## src/rtl/uart_pkg.sv

```systemverilog
// Shared UART receiver definitions: FSM state encoding, frame-bit levels and the parity helper.
package uart_pkg;

  typedef enum logic [2:0] {
    IDLE   = 3'd0,
    START  = 3'd1,
    DATA   = 3'd2,
    PARITY = 3'd3,
    STOP   = 3'd4
  } rx_state_e;

  localparam int   OVERSAMPLE_DEF = 16;
  localparam logic START_BIT      = 1'b0;
  localparam logic STOP_BIT       = 1'b1;

  // Even parity over up to 32 bits; callers zero-extend narrower words.
  function automatic logic even_parity(input logic [31:0] d);
    return ^d;
  endfunction

endpackage

```

## src/rtl/uart_baud_tick.sv

```systemverilog
// Oversample tick generator: free-running CLK_DIV divider with a synchronous restart, one-cycle tick at wrap.
module uart_baud_tick #(
  parameter int CLK_DIV = 54
) (
  input  logic sys_clk,
  input  logic rst_n,
  input  logic restart,
  output logic tick
);

  localparam int            CW       = (CLK_DIV > 1) ? $clog2(CLK_DIV) : 1;
  localparam logic [CW-1:0] DIV_LAST = CW'(CLK_DIV - 1);

  logic [CW-1:0] div_cnt_r;
  logic          tick_r;

  // Divider counter and registered tick; restart realigns the phase to the caller's event.
  always_ff @(posedge sys_clk or negedge rst_n) begin
    if (!rst_n) begin
      div_cnt_r <= {CW{1'b0}};
      tick_r    <= 1'b0;
    end else if (restart) begin
      div_cnt_r <= {CW{1'b0}};
      tick_r    <= 1'b0;
    end else begin
      tick_r    <= (div_cnt_r == DIV_LAST);
      div_cnt_r <= (div_cnt_r == DIV_LAST) ? {CW{1'b0}} : div_cnt_r + {{(CW-1){1'b0}}, 1'b1};
    end
  end

  assign tick = tick_r;

endmodule

```

## src/rtl/uart_rx.sv

```systemverilog
// UART receiver, 8N1 by default; define UART_RX_PARITY_EN to add an even-parity bit (8E1).
module uart_rx
  import uart_pkg::*;
#(
  parameter int CLK_DIV    = 54,
  parameter int OVERSAMPLE = OVERSAMPLE_DEF,
  parameter int DATA_BITS  = 8
) (
  input  logic                 sys_clk,
  input  logic                 rst_n,
  input  logic                 rx_in,
  output logic [DATA_BITS-1:0] data_out,
  output logic                 data_valid,
  output logic                 frame_err,
  output logic                 parity_err,
  output logic                 busy
);

  localparam int            SW       = $clog2(OVERSAMPLE);
  localparam int            BW       = (DATA_BITS > 1) ? $clog2(DATA_BITS) : 1;
  localparam logic [SW-1:0] MID_CNT  = SW'(OVERSAMPLE / 2 - 1);
  localparam logic [SW-1:0] LAST_CNT = SW'(OVERSAMPLE - 1);
  localparam logic [BW-1:0] BIT_LAST = BW'(DATA_BITS - 1);

  logic                 rx_meta_r;
  logic                 rx_s;
  logic                 rx_d;
  logic                 restart_s;
  logic                 tick_s;
  rx_state_e            state_r;
  logic [SW-1:0]        smp_cnt_r;
  logic [BW-1:0]        bit_idx_r;
  logic [DATA_BITS-1:0] shift_r;
  logic [DATA_BITS-1:0] data_out_r;
  logic                 data_valid_r;
  logic                 frame_err_r;
  logic                 busy_r;
`ifdef UART_RX_PARITY_EN
  logic                 par_bad_r;
  logic                 parity_err_r;
`endif

  // Two-flop synchroniser plus one history flop for edge detection; idle-high reset.
  always_ff @(posedge sys_clk or negedge rst_n) begin
    if (!rst_n) begin
      rx_meta_r <= 1'b1;
      rx_s      <= 1'b1;
      rx_d      <= 1'b1;
    end else begin
      rx_meta_r <= rx_in;
      rx_s      <= rx_meta_r;
      rx_d      <= rx_s;
    end
  end

  // Only a genuine falling edge starts a frame, so a held break line is ignored.
  assign restart_s = (state_r == IDLE) && (rx_d == STOP_BIT) && (rx_s == START_BIT);

  uart_baud_tick #(.CLK_DIV(CLK_DIV)) u_baud_tick (
    .sys_clk (sys_clk),
    .rst_n   (rst_n),
    .restart (restart_s),
    .tick    (tick_s)
  );

  // Receive FSM with registered result pulses and busy flag.
  always_ff @(posedge sys_clk or negedge rst_n) begin
    if (!rst_n) begin
      state_r      <= IDLE;
      smp_cnt_r    <= {SW{1'b0}};
      bit_idx_r    <= {BW{1'b0}};
      shift_r      <= {DATA_BITS{1'b0}};
      data_out_r   <= {DATA_BITS{1'b0}};
      data_valid_r <= 1'b0;
      frame_err_r  <= 1'b0;
      busy_r       <= 1'b0;
`ifdef UART_RX_PARITY_EN
      par_bad_r    <= 1'b0;
      parity_err_r <= 1'b0;
`endif
    end else begin
      data_valid_r <= 1'b0;
      frame_err_r  <= 1'b0;
`ifdef UART_RX_PARITY_EN
      parity_err_r <= 1'b0;
`endif
      case (state_r)
        IDLE: begin
          if (restart_s) begin
            state_r   <= START;
            smp_cnt_r <= {SW{1'b0}};
            busy_r    <= 1'b1;
          end
        end
        START: begin
          if (tick_s) begin
            if (smp_cnt_r == MID_CNT) begin
              smp_cnt_r <= {SW{1'b0}};
              bit_idx_r <= {BW{1'b0}};
              if (rx_s == START_BIT) begin
                state_r <= DATA;
              end else begin
                state_r <= IDLE;
                busy_r  <= 1'b0;
              end
            end else begin
              smp_cnt_r <= smp_cnt_r + {{(SW-1){1'b0}}, 1'b1};
            end
          end
        end
        DATA: begin
          if (tick_s) begin
            if (smp_cnt_r == LAST_CNT) begin
              smp_cnt_r          <= {SW{1'b0}};
              shift_r[bit_idx_r] <= rx_s;
              if (bit_idx_r == BIT_LAST) begin
`ifdef UART_RX_PARITY_EN
                state_r <= PARITY;
`else
                state_r <= STOP;
`endif
              end else begin
                bit_idx_r <= bit_idx_r + {{(BW-1){1'b0}}, 1'b1};
              end
            end else begin
              smp_cnt_r <= smp_cnt_r + {{(SW-1){1'b0}}, 1'b1};
            end
          end
        end
`ifdef UART_RX_PARITY_EN
        PARITY: begin
          if (tick_s) begin
            if (smp_cnt_r == LAST_CNT) begin
              smp_cnt_r <= {SW{1'b0}};
              par_bad_r <= (rx_s != even_parity(32'(shift_r)));
              state_r   <= STOP;
            end else begin
              smp_cnt_r <= smp_cnt_r + {{(SW-1){1'b0}}, 1'b1};
            end
          end
        end
`endif
        STOP: begin
          if (tick_s) begin
            if (smp_cnt_r == LAST_CNT) begin
              smp_cnt_r   <= {SW{1'b0}};
              state_r     <= IDLE;
              busy_r      <= 1'b0;
              frame_err_r <= (rx_s != STOP_BIT);
`ifdef UART_RX_PARITY_EN
              parity_err_r <= par_bad_r;
              if ((rx_s == STOP_BIT) && !par_bad_r) begin
`else
              if (rx_s == STOP_BIT) begin
`endif
                data_out_r   <= shift_r;
                data_valid_r <= 1'b1;
              end
            end else begin
              smp_cnt_r <= smp_cnt_r + {{(SW-1){1'b0}}, 1'b1};
            end
          end
        end
        default: begin
          state_r <= IDLE;
          busy_r  <= 1'b0;
        end
      endcase
    end
  end

  assign data_out   = data_out_r;
  assign data_valid = data_valid_r;
  assign frame_err  = frame_err_r;
  assign busy       = busy_r;
`ifdef UART_RX_PARITY_EN
  assign parity_err = parity_err_r;
`else
  assign parity_err = 1'b0;
`endif

endmodule

```

## config.mk

```make
export PLATFORM = asap7
export DESIGN_NAME = uart_rx
export DESIGN_NICKNAME = d
export VERILOG_FILES = /design/src/rtl/uart_pkg.sv /design/src/rtl/uart_baud_tick.sv /design/src/rtl/uart_rx.sv
export SDC_FILE = /design/constraint.sdc
export NUM_CORES = 1
export LEC_CHECK = 0
export ABC_AREA = 1
export BUFFER_PORTS_ARGS = -buffer_cell BUFx2_ASAP7_75t_R
export CORE_ASPECT_RATIO = 0.7
export CORE_MARGIN = 1
export CORE_UTILIZATION = 47
export CORNER = TC
export CTS_BUF_LIST = BUFx4_ASAP7_75t_R BUFx8_ASAP7_75t_R BUFx16f_ASAP7_75t_R
export DETAILED_ROUTE_END_ITERATION = 6
export PLACE_DENSITY = 0.73
export SLEW_MARGIN = 20
export SYNTH_ARGS = -nofsm -noshare
export SYNTH_HDL_FRONTEND = slang
export SYNTH_HIERARCHICAL = 1
export SYNTH_MINIMUM_KEEP_SIZE = 0
export SYNTH_SLANG_ARGS = --single-unit
```

## constraint.sdc

```tcl
# times in ps, capacitances in fF
create_clock -name sys_clk -period 312 [get_ports sys_clk]
set_input_delay 31.2 -clock sys_clk [delete_from_list [all_inputs] [get_ports sys_clk]]
set_output_delay 31.2 -clock sys_clk [all_outputs]
set_load 3 [all_outputs]
```

* Word level (Yosys, flattened, before mapping)
Cells that the tools add are included.
Cells by class: $lt $le $gt $ge 2, muxes and demuxes 42, reductions and logical operators 13, bitwise gates (word level) 2, add/sub/neg operators 3, equal/unequal tests 18
Operators by type and width (number):
- $mux 3 | 13
- $mux 4 | 5
- $mux 1 | 15
- $ne 2x2->1 const B | 7
- $mux 6 | 2
- $pmux 3 s4 | 1
- $pmux 4 s3 | 1
- $bwmux 8 | 1
- $ne 2x1->1 const B | 4
- $reduce_and 4->1 | 2
- $reduce_and 8->1 | 1
- $reduce_and 7->1 | 1
- $add 6x1->6 const B | 1
- $eq 3x3->1 const B | 2
- $eq 6x6->1 const B | 1
- $pmux 3 s2 | 1
- $reduce_and 6->1 | 1
- $add 4x1->4 const B | 1
- $eq 4x3->1 const B | 1
- $eq 4x4->1 const B | 1
- $lt 3x4->1 const B | 1
- $pmux 1 s4 | 1
- $add 3x1->3 const B | 1
- $demux 1 s3 | 1
- 11 further kinds | 14
Storage, ports and cells: flip-flop bits (word level) 39, output and inout bits 12, word-level logic and storage cells 93, bits of input ports 3

* Depth between registers and ports, before layout
Gate-level depths: netlist (run 1).
depth after elaboration 5, gate-level depth with buffers 8, mapped depth without buffers 8

* Cells and area by module
The synthesis (run 1) kept the hierarchy.
By module, submodules not included:
- uart_rx | cells an instance 223, sequential area each 12.131 µm², times used 1, area each 29.831 µm²
- uart_baud_tick | cells an instance 36, sequential area each 2.654 µm², times used 1, area each 5.642 µm²

* Worst setup path before layout (run 1)
OpenSTA, ideal clock, no wires.
path kind reg2reg, start point reg state_r[1], end point reg u_baud_tick.div_cnt_r[5], arrival 238.3 ps, library setup time 28.5 ps, clock period less this slack 266.7 ps, setup slack 45.3 ps, path buffers 1, cell stages (with the launch flop) 9, required time 283.5 ps, cell sequence DFFASRHQNx1 > BUFx12f > NAND2x2 > NOR2x1 > INVx1 > NOR2x1 > INVx1 > OAI21x1 > AOI21x1
Between the ends: word-level cells in the longest chain between the ends 4
Ends and longest elaborated chain:
- start: declaration | RTL line uart_rx.sv:30 | rx_state_e state_r;
- start signal: assignment | RTL line uart_rx.sv:69 | state_r <= IDLE;
- start signal: assignment | RTL line uart_rx.sv:90 | state_r <= START;
- start signal: assignment | RTL line uart_rx.sv:101 | state_r <= DATA;
- $logic_not 3->1 | RTL line uart_rx.sv:57 | assign restart_s = (state_r == IDLE) && (rx_d == STOP_BIT) && (rx_s == START_BIT);
- $logic_and 1x1->1 (2 in a row) | RTL line uart_rx.sv:57
- via restart_s | RTL line uart_rx.sv:28 | logic restart_s;
- $mux 6 | RTL line uart_baud_tick.sv:22 | end else if (restart) begin
- end signal: assignment | RTL line uart_baud_tick.sv:20 | div_cnt_r <= {CW{1'b0}};
- end signal: assignment | RTL line uart_baud_tick.sv:23 | div_cnt_r <= {CW{1'b0}};
- end signal: assignment | RTL line uart_baud_tick.sv:27 | div_cnt_r <= (div_cnt_r == DIV_LAST) ? {CW{1'b0}} : div_cnt_r + {{(CW-1){1'b0}}, 1'b1};
- end: declaration | RTL line uart_baud_tick.sv:14 | logic [CW-1:0] div_cnt_r;
The timed path passes the listed nets, and every way through them passes these cells. A chain may end at the register's enable or synchronous reset.

* Worst setup path in the final report (run 1)
start point reg state_r[0], end point reg u_baud_tick.div_cnt_r[5]
The elaborated chain is that of the path after synthesis.

==> metrics.txt, run 1 <==
max-cap violation count 0; Clock Tree Buf Depth 2; Worst-path clk slew 23 ps; Final Instance Area 40.3 um^2; critical path cell sequence NAND2x2 -> NOR2x1 -> INVx1 -> NOR2x1 -> INVx1 -> OAI21x1 -> AOI21x1; critical path peak fanout 6; core region area 72.4 um^2; max frequency 3510 MHz; final hold violations 0; Tot Pwr 558 uW; # clock sinks 39; htree depth 2; fin crit share 0.913; syn avg cell area 0.137 um^2; Worst setup SP type register; Detail Route Antenna Nets 0; critical path's largest stage delay 91 ps; number of global-route vias before repair 2033; Max IR drop VDD 0.00310 V; Final Non-Filler Cells 372; DR vias 2164; Placement Cell Area 39.1 um^2; Crit path max-delay family flip-flops; most common cell in the netlist INVx1; Post-route DRC 0; first-pass GRT wire length 890 um; final setup violation count 0; GR Util All Layers 0.0598; Post-Syn Area 35.5 um^2; CP Class register to register; Arrival @ worst endpoint 322 ps; row count 26; Hold Crit Class input pin to async pin; Clock Skew 3.21 ps; first drt pass iteration count 3; Die Width 12.4 um; leading area contributor after synthesis DFFASRHQNx1; Crit. End Element register; CP required 349 ps; register cell area after layout 14.8 um^2; Power Dens Cells 13900 nW/um^2; CP bufs+invs 2; Yosys reg bits 39; min cycle time layout 285 ps; most frequent cells after synthesis 45 x INVx1, 39 x DFFASRHQNx1, 35 x NAND2x1, 35 x NOR2x1, 19 x OAI21x1; predominant post-synthesis flop cell DFFASRHQNx1; RSZ-0062 raised after global routing no; post-DP HPWL 405 um; vias per cell 5.82; largest net degree at the start of global routing 32; run status complete, no violations; Slew headroom 0.699; final setup TNS 0 ps; Antenna Cells 0; share of the yosys chip area belonging to registers 0.417; die height 9.27 um; Post-Syn Instances 259; Yosys warnings 33; Post-CTS Setup Bufs 0; PortBufs 13; fillers 393; area of the multi-input gates 17.5 um^2; Synth top area share 0.417; worst skew pair latency 56 ps; clk root buf BUFx4; Initial Util 0.490; asr flop ratio synth 1.00; transition time of the tightest slew-check pin 96.2 ps; num ports 15; GPL Wtd Cong 0.525; max-slew violations 0; Inst Count DP 360; Distinct cells, synth 30; Area Overhead vs Synth 13.5%; final WL 515 um; CTS tree built; total congestion overflow 0; die area 115 um^2; CTS Buf Count 5; share of layout cells above drive strength 1 0.197; Synth area leaders DFFASRHQNx1 42%, NAND2x1 8.6%, NOR2x1 8.6%, OAI21x1 6.2%, NAND3x1 5.9%; Leakage 0.0259 uW; nets 322; Slowest-stage cell, CP DFFASRHQNx1; initial DRC count 58; Wirelength per Cell 1.38 um
-- layout by cell type (no fill, tap or decap) --
master       count
OR3x1            4
OA21x2           2
INVx1           45
AO21x2           1
XOR2x2           1
INVx3            3
AOI21x1          6
INVx2            3
NAND2x1         35
AOI22x1          2
OAI21x1         19
DFFASRHQNx1     39
NOR2x2           8
MAJx2            1
BUFx4            5
AND3x1           6
BUFx2           17
NOR2x1          35
XNOR2x2          2
NOR3x1           1
NAND3x1         13
AND2x4           1
TIELOx1          1
BUFx3            5
AND2x2           4
NAND3x2          1
NAND2x2          7
OR2x2            1
AO21x1          12
TIEHIx1         39
BUFx8            1
-- stage by stage --
stage | hold WS [ps] | utilization | setup slack, ps
after floorplan | 4.53 | - | 45.3
after global placement | 33.0 | 0.541 | 33.8
after detailed placement | 33.4 | 0.541 | 26.9
after CTS | 0.944 | 0.556 | 28.5
after global routing | 0.943 | 0.556 | 18.0
final | 1.19 | 0.556 | 27.2
-- worst min-delay path: stages --
cell   delay [ps]
BUFx2          13
BUFx2          17
BUFx2          29
-- cell type report --
cell class	count	area share
clock inverter	2	0.00326
inverter	49	0.0554
tap	52	0.0377
timing repair buffer	22	0.0417
tie	40	0.0435
clock buffer	6	0.0170
multi-input combinational	162	0.434
sequential	39	0.367
-- report_power, final --
group	total (uW)	internal (uW)	switching, uW
Combinational	290	105	185
Sequential	177	140	37.0
Clock	90.9	41.8	49.0
Total	558	287	271
-- path summary, 6_finish.rpt --
kind | start | end | slack (ps) | depth (start not counted)
setup / recovery | state_r[0]$_DFFE_PN0P_ | u_baud_tick/div_cnt_r[5]$_DFF_PN0_ | 27 | 7
hold / removal | rst_n | u_baud_tick/div_cnt_r[0]$_DFF_PN0_ | 1 | 3
setup reg to reg | state_r[0]$_DFFE_PN0P_ | u_baud_tick/div_cnt_r[5]$_DFF_PN0_ | 27 | 7
hold reg to reg | rx_meta_r$_DFF_PN1_ | rx_s$_DFF_PN1_ | 46 | 1
max in group asynchronous | rst_n | frame_err$_DFF_PN0_ | 269 | 3
min in group sys_clk | rx_in | rx_meta_r$_DFF_PN1_ | 7 | 3
-- repair_timing --
item,CTS,global route
hold buffers,4,0
gates resized for setup,0,0
endpoints found under the hold margin,9,0
-- cell families after synthesis --
logic type	count (synthesis)	share of synthesized area
compound gates	42	0.129
xor+xnor	3	0.0136
fa+ha+maj	1	0.00370
buf+inv	55	0.0867
flops	39	0.417
other cells	3	0.00370
simple gates	116	0.347
-- layer usage --
metal  wire [um]  track usage
M3           239        0.111
M6             0            0
M5            10       0.0163
M2           221        0.146
M4            44       0.0201
M7             0            0
-- flip-flops by register name, summed over array words and instances, names as in the netlist --
register               count
bit_idx_r                  3
state_r                    3
u_baud_tick/div_cnt_r      6
smp_cnt_r                  4
rx_meta_r                  1
data_valid                 1
u_baud_tick/tick           1
shift_r                    8
data_out                   8
rx_d                       1
frame_err                  1
rx_s                       1
busy                       1
(Power assumes the default switching activity.)
==> run 2, diff against run 1 <==
--- a/config.mk
+++ b/config.mk
@@ -7,13 +7,15 @@
 export LEC_CHECK = 0
 export ABC_AREA = 1
 export BUFFER_PORTS_ARGS = -buffer_cell BUFx2_ASAP7_75t_R
+export CELL_PAD_IN_SITES_DETAIL_PLACEMENT = 0
+export CELL_PAD_IN_SITES_GLOBAL_PLACEMENT = 1
 export CORE_ASPECT_RATIO = 0.7
 export CORE_MARGIN = 1
 export CORE_UTILIZATION = 47
 export CORNER = TC
 export CTS_BUF_LIST = BUFx4_ASAP7_75t_R BUFx8_ASAP7_75t_R BUFx16f_ASAP7_75t_R
 export DETAILED_ROUTE_END_ITERATION = 6
-export PLACE_DENSITY = 0.73
+export PLACE_DENSITY = 0.85
 export SLEW_MARGIN = 20
 export SYNTH_ARGS = -nofsm -noshare
 export SYNTH_HDL_FRONTEND = slang
==> metrics.txt, run 2 (same netlist as run 1, synthesis figures left out) <==
largest net degree at the start of global routing 33 (was 32); critical path peak fanout 8 (was 6); worst skew pair latency 57 ps (was 56 ps); final hold violations 0 (unchanged); transition time of the tightest slew-check pin 153 ps (was 96.2 ps); total congestion overflow 0 (unchanged); first drt pass iteration count 2 (was 3); RR Startpoint state_r[0]$_DFFE_PN0P_ (unchanged); Worst-path clk slew 26 ps (was 23 ps); hold_sp rx_in; htree depth 2 (unchanged); nets 321 (was 322); area of the multi-input gates 17.5 um^2 (unchanged); Worst Setup SP state_r[0]$_DFFE_PN0P_ (unchanged); CTS resizes 0 (unchanged); Tot Pwr 554 uW (was 558 uW); Initial Util 0.490 (unchanged); run status complete, no violations (unchanged); Min Hold Slack 5.02 ps (was 1.19 ps); Wirelength per Cell 1.44 um (was 1.38 um); Clock Tree Buf Depth 2 (unchanged); first-pass GRT wire length 912 um (was 890 um); row count 26 (unchanged); fillers 422 (was 393); final setup TNS 0 ps (unchanged); commonest non-fill, non-tap cell in the layout INVx1 (unchanged); clk root buf BUFx4 (unchanged); hold-critical path depth 3; CP required 352 ps (was 349 ps); post-DP HPWL 418 um (was 405 um); CTS tree built (unchanged); max-cap violation count 0 (unchanged); # clock sinks 39 (unchanged); CTS Buf Count 5 (unchanged); Arrival @ worst endpoint 319 ps (was 322 ps); Crit. End Element register (unchanged); Hold Crit Class input pin to register (was input pin to async pin); die area 115 um^2 (unchanged); DR vias 2176 (was 2164); R2R cell count 7 (unchanged); vias per cell 5.87 (was 5.82); RR Endpoint bit_idx_r[0]$_DFFE_PN0P_ (was u_baud_tick/div_cnt_r[5]$_DFF_PN0_); Power Dens Cells 13800 nW/um^2 (was 13900 nW/um^2); Max IR drop VDD 0.00475 V (was 0.00310 V); Worst setup SP type register (unchanged); num ports 15 (unchanged); final WL 536 um (was 515 um); Area Overhead vs Synth 13.1% (was 13.5%); initial DRC count 46 (was 58); share of layout cells above drive strength 1 0.194 (was 0.197); GR Util All Layers 0.0604 (was 0.0598); register cell area after layout 14.8 um^2 (unchanged); Post-route DRC 0 (unchanged); GPL Wtd Cong 0.493 (was 0.525); min cycle time layout 279 ps (was 285 ps); number of global-route vias before repair 2016 (was 2033); die height 9.27 um (unchanged); CP Class register to register (unchanged); Antenna Cells 0 (unchanged); core region area 72.4 um^2 (unchanged); Die Width 12.4 um (unchanged); Slew headroom 0.522 (was 0.699); final setup violation count 0 (unchanged); max-slew violations 0 (unchanged); hold endpoint rx_meta_r$_DFF_PN1_; max frequency 3580 MHz (was 3510 MHz); PortBufs 13 (unchanged); most frequent cells in the layout 45 x INVx1, 39 x DFFASRHQNx1, 39 x TIEHIx1, 35 x NOR2x1, 35 x NAND2x1 (unchanged); RSZ-0062 raised after global routing no (unchanged); Detail Route Antenna Nets 0 (unchanged); fin crit share 0.895 (was 0.913); Leakage 0.0257 uW (was 0.0259 uW); Clock Skew 3.97 ps (was 3.21 ps); R2R setup slack 33 ps (was 27 ps)
## run 2: changes by cell type in the layout (fill, tap and decap cells not counted), sizes merged
cell | previous run | this run
INV | 51 | 52
BUF | 28 | 26
## run 2: power by group
part	internal (uW)	switching [uW]	leakage (uW)
clock network	33.3	54.8	0.000853
registers	140	36.2	0.00597
logic	105	185	0.0189
## run 2: how the worst max path moves through the flow
stage,cells past startpoint,end,slack [ps]
2_1_floorplan,8,u_baud_tick/div_cnt_r[5]$_DFF_PN0_,45
3_3_place_gp,7,bit_idx_r[1]$_DFFE_PN0P_,37
3_5_place_dp,7,bit_idx_r[0]$_DFFE_PN0P_,30
4_1_cts,7,bit_idx_r[0]$_DFFE_PN0P_,32
5_1_grt,7,u_baud_tick/div_cnt_r[5]$_DFF_PN0_,22
6_report,7,bit_idx_r[0]$_DFFE_PN0P_,33
## run 2: critical path, cell delays in order, from the launching register on
cell	delay (ps)
DFFASRHQNx1	91
NAND2x1	35
NOR2x2	29
NAND2x1	34
INVx1	19
NOR2x1	16
NAND2x1	19
OAI21x1	18
## run 2: routing by layer
layer | wire length, um | GRT usage | vias up
M7 | 0 | 0 | -
M6 | 0 | 0 | 0
M5 | 10 | 0.0130 | 0
M4 | 43 | 0.0197 | 10
M3 | 224 | 0.103 | 85
M2 | 257 | 0.162 | 1216
M1 | - | - | 865
## run 2: area by class of cell
class | instances | share of cell area
Tie cell | 40 | 0.0436
Clock inverter | 3 | 0.00582
Sequential cell | 39 | 0.369
Inverter | 49 | 0.0556
Tap cell | 52 | 0.0378
Timing Repair Buffer | 21 | 0.0400
Clock buffer | 5 | 0.0127
Multi-Input combinational cell | 162 | 0.436
## run 2: metrics by stage
step           cell area (um^2)  setup slack [ps]  utilization  instances
3_3_place_gp               39.1              36.6        0.541        360
5_1_grt                    40.1              21.7        0.554        371
4_1_cts                    40.1              31.6        0.554        371
2_1_floorplan              37.1              45.3            -        296
6_report                   40.1              32.8        0.554        371
3_5_place_dp               39.1              30.1        0.541        360
## run 2: what timing repair did
item | in CTS | in global routing
setup buffers | 0 | 0
hold buffers | 3 | 0
endpoints found under the hold margin | 8 | 0
==> run 3, diff against run 2 <==
--- a/config.mk
+++ b/config.mk
@@ -6,7 +6,7 @@
 export NUM_CORES = 1
 export LEC_CHECK = 0
 export ABC_AREA = 1
-export BUFFER_PORTS_ARGS = -buffer_cell BUFx2_ASAP7_75t_R
+export BUFFER_PORTS_ARGS = -buffer_cell BUFx4_ASAP7_75t_R
 export CELL_PAD_IN_SITES_DETAIL_PLACEMENT = 0
 export CELL_PAD_IN_SITES_GLOBAL_PLACEMENT = 1
 export CORE_ASPECT_RATIO = 0.7
==> metrics.txt, run 3 (same netlist as run 1, synthesis figures left out) <==
run status complete, no violations (unchanged); Detail Route Antenna Nets 0 (unchanged); CTS resizes 0 (unchanged); Post-route DRC 0 (unchanged); die area 115 um^2 (unchanged); DR vias 2178 (was 2176); Wirelength per Cell 1.44 um (about the same); Arrival @ worst endpoint 322 ps (was 319 ps); Worst setup SP type register (unchanged); WL M3 231 um (was 224 um); number of global-route vias before repair 1972 (was 2016); Setup WS post-layout 28.3 ps (was 32.8 ps); worst skew pair latency 56 ps (was 57 ps); most frequent cells in the layout 45 x INVx1, 39 x DFFASRHQNx1, 39 x TIEHIx1, 35 x NOR2x1, 35 x NAND2x1 (unchanged); initial DRC count 32 (was 46); Crit. End Element register (unchanged); row count 26 (unchanged); Placement Cell Area 39.4 um^2 (was 39.1 um^2); largest net degree at the start of global routing 40 (was 33); Initial Util 0.490 (unchanged); Final Instance Area 40.4 um^2 (was 40.1 um^2); post-place setup slack 27.9 ps (was 30.1 ps); share of layout cells above drive strength 1 0.192 (was 0.194); CP required 350 ps (was 352 ps); htree depth 2 (unchanged); fin crit share 0.909 (was 0.895); final setup violation count 0 (unchanged); Hold Crit Class input pin to async pin (was input pin to register); core region area 72.4 um^2 (unchanged); Power Dens Cells 13800 nW/um^2 (about the same); M4 WL 41 um (was 43 um); total congestion overflow 0 (unchanged); transition time of the tightest slew-check pin 99.6 ps (was 153 ps); final setup TNS 0 ps (unchanged); Max IR drop VDD 0.00483 V (was 0.00475 V); commonest non-fill, non-tap cell in the layout INVx1 (unchanged); first-pass GRT wire length 911 um (was 912 um); # clock sinks 39 (unchanged); Antenna Cells 0 (unchanged); vias per cell 5.89 (was 5.87); Area Overhead vs Synth 13.9% (was 13.1%); post-DP HPWL 418 um (about the same); Post-CTS Setup Bufs 0 (unchanged); GPL Wtd Cong 0.501 (was 0.493); RSZ-0062 raised after global routing no (unchanged); max-slew violations 0 (unchanged); Leakage 0.0268 uW (was 0.0257 uW); CTS Buf Count 5 (unchanged); PortBufs 13 (unchanged); Min Hold Slack 5.36 ps (was 5.02 ps); GR Util All Layers 0.0608 (was 0.0604); Clock Skew 3.67 ps (was 3.97 ps); Hold Buf Count CTS 3 (unchanged); Slew headroom 0.689 (was 0.522); first drt pass iteration count 2 (unchanged); critical path peak fanout 8 (unchanged); max frequency 3530 MHz (was 3580 MHz); die height 9.27 um (unchanged); final WL 532 um (was 536 um); final hold violations 0 (unchanged); final core utilization 0.558 (was 0.554); Worst-path clk slew 25 ps (was 26 ps); nets 320 (was 321); M2 Wirelength 251 um (was 257 um); CP Class register to register (unchanged); Die Width 12.4 um (unchanged); CTS tree built (unchanged); num ports 15 (unchanged); Clock Tree Buf Depth 2 (unchanged); min cycle time layout 284 ps (was 279 ps); clk root buf BUFx4 (unchanged); fillers 416 (was 422); max-cap violation count 0 (unchanged)
==> run 3: cell count changes in the layout (fill, tap and decap cells not counted), sizes merged <==
cell  change
INV       -1
==> run 3: metal layers <==
| layer | track usage | share of wire | vias up |
|---|---|---|---|
| M4 | 0.0204 | 0.077 | 9 |
| M3 | 0.104 | 0.43 | 84 |
| M6 | 0 | 0 | 0 |
| M1 | - | - | 863 |
| M2 | 0.165 | 0.47 | 1222 |
| M5 | 0.0109 | 0.013 | 0 |
| M7 | 0 | 0 | - |
==> run 3: critical path, cell delays in order (launching register included) <==
cell	delay (ps)
DFFASRHQNx1	91
NAND2x1	36
NOR2x2	30
NAND2x1	34
INVx1	19
NOR2x1	16
NAND2x1	19
OAI21x1	19
==> run 3: final cells by class <==
cell class              instances  area [um^2]  area share
flip-flops and latches         39         14.8       0.366
clock inverters                 2        0.146     0.00361
clock buffers                   6        0.612      0.0152
repair buffers                 20         1.90      0.0469
multi-input cells             162         17.5       0.433
inverters                      49         2.23      0.0552
well taps                      52         1.52      0.0375
tie cells                      40         1.75      0.0433
==> run 3: worst paths after layout <==
| path | from | to | slack, ps | cells past startpoint |
|---|---|---|---|---|
| max | state_r[0]$_DFFE_PN0P_ | bit_idx_r[0]$_DFFE_PN0P_ | 28 | 7 |
| min reg2reg | rx_meta_r$_DFF_PN1_ | rx_s$_DFF_PN1_ | 46 | 1 |
| max in group asynchronous | rst_n | rx_meta_r$_DFF_PN1_ | 250 | 2 |
| min | rst_n | u_baud_tick/div_cnt_r[2]$_DFF_PN0_ | 5 | 2 |
| min in group sys_clk | rx_in | rx_meta_r$_DFF_PN1_ | 16 | 3 |
| max reg2reg | state_r[0]$_DFFE_PN0P_ | bit_idx_r[0]$_DFFE_PN0P_ | 28 | 7 |
==> run 3: power breakdown <==
part / leakage [uW] / switching, uW / total [uW] / internal [uW]
clock: 0.000870 / 50.5 / 87.5 / 37.1
sequential: 0.00597 / 37.4 / 177 / 140
combinational: 0.0199 / 185 / 291 / 106
total: 0.0268 / 273 / 556 / 283
==> run 3: per-stage QoR <==
| step | instances | total power, uW |
|---|---|---|
| 2_1_floorplan | 296 | 445 |
| 3_3_place_gp | 359 | 469 |
| 3_5_place_dp | 359 | 472 |
| 4_1_cts | 370 | 559 |
| 5_1_grt | 370 | 579 |
| 6_report | 370 | 556 |
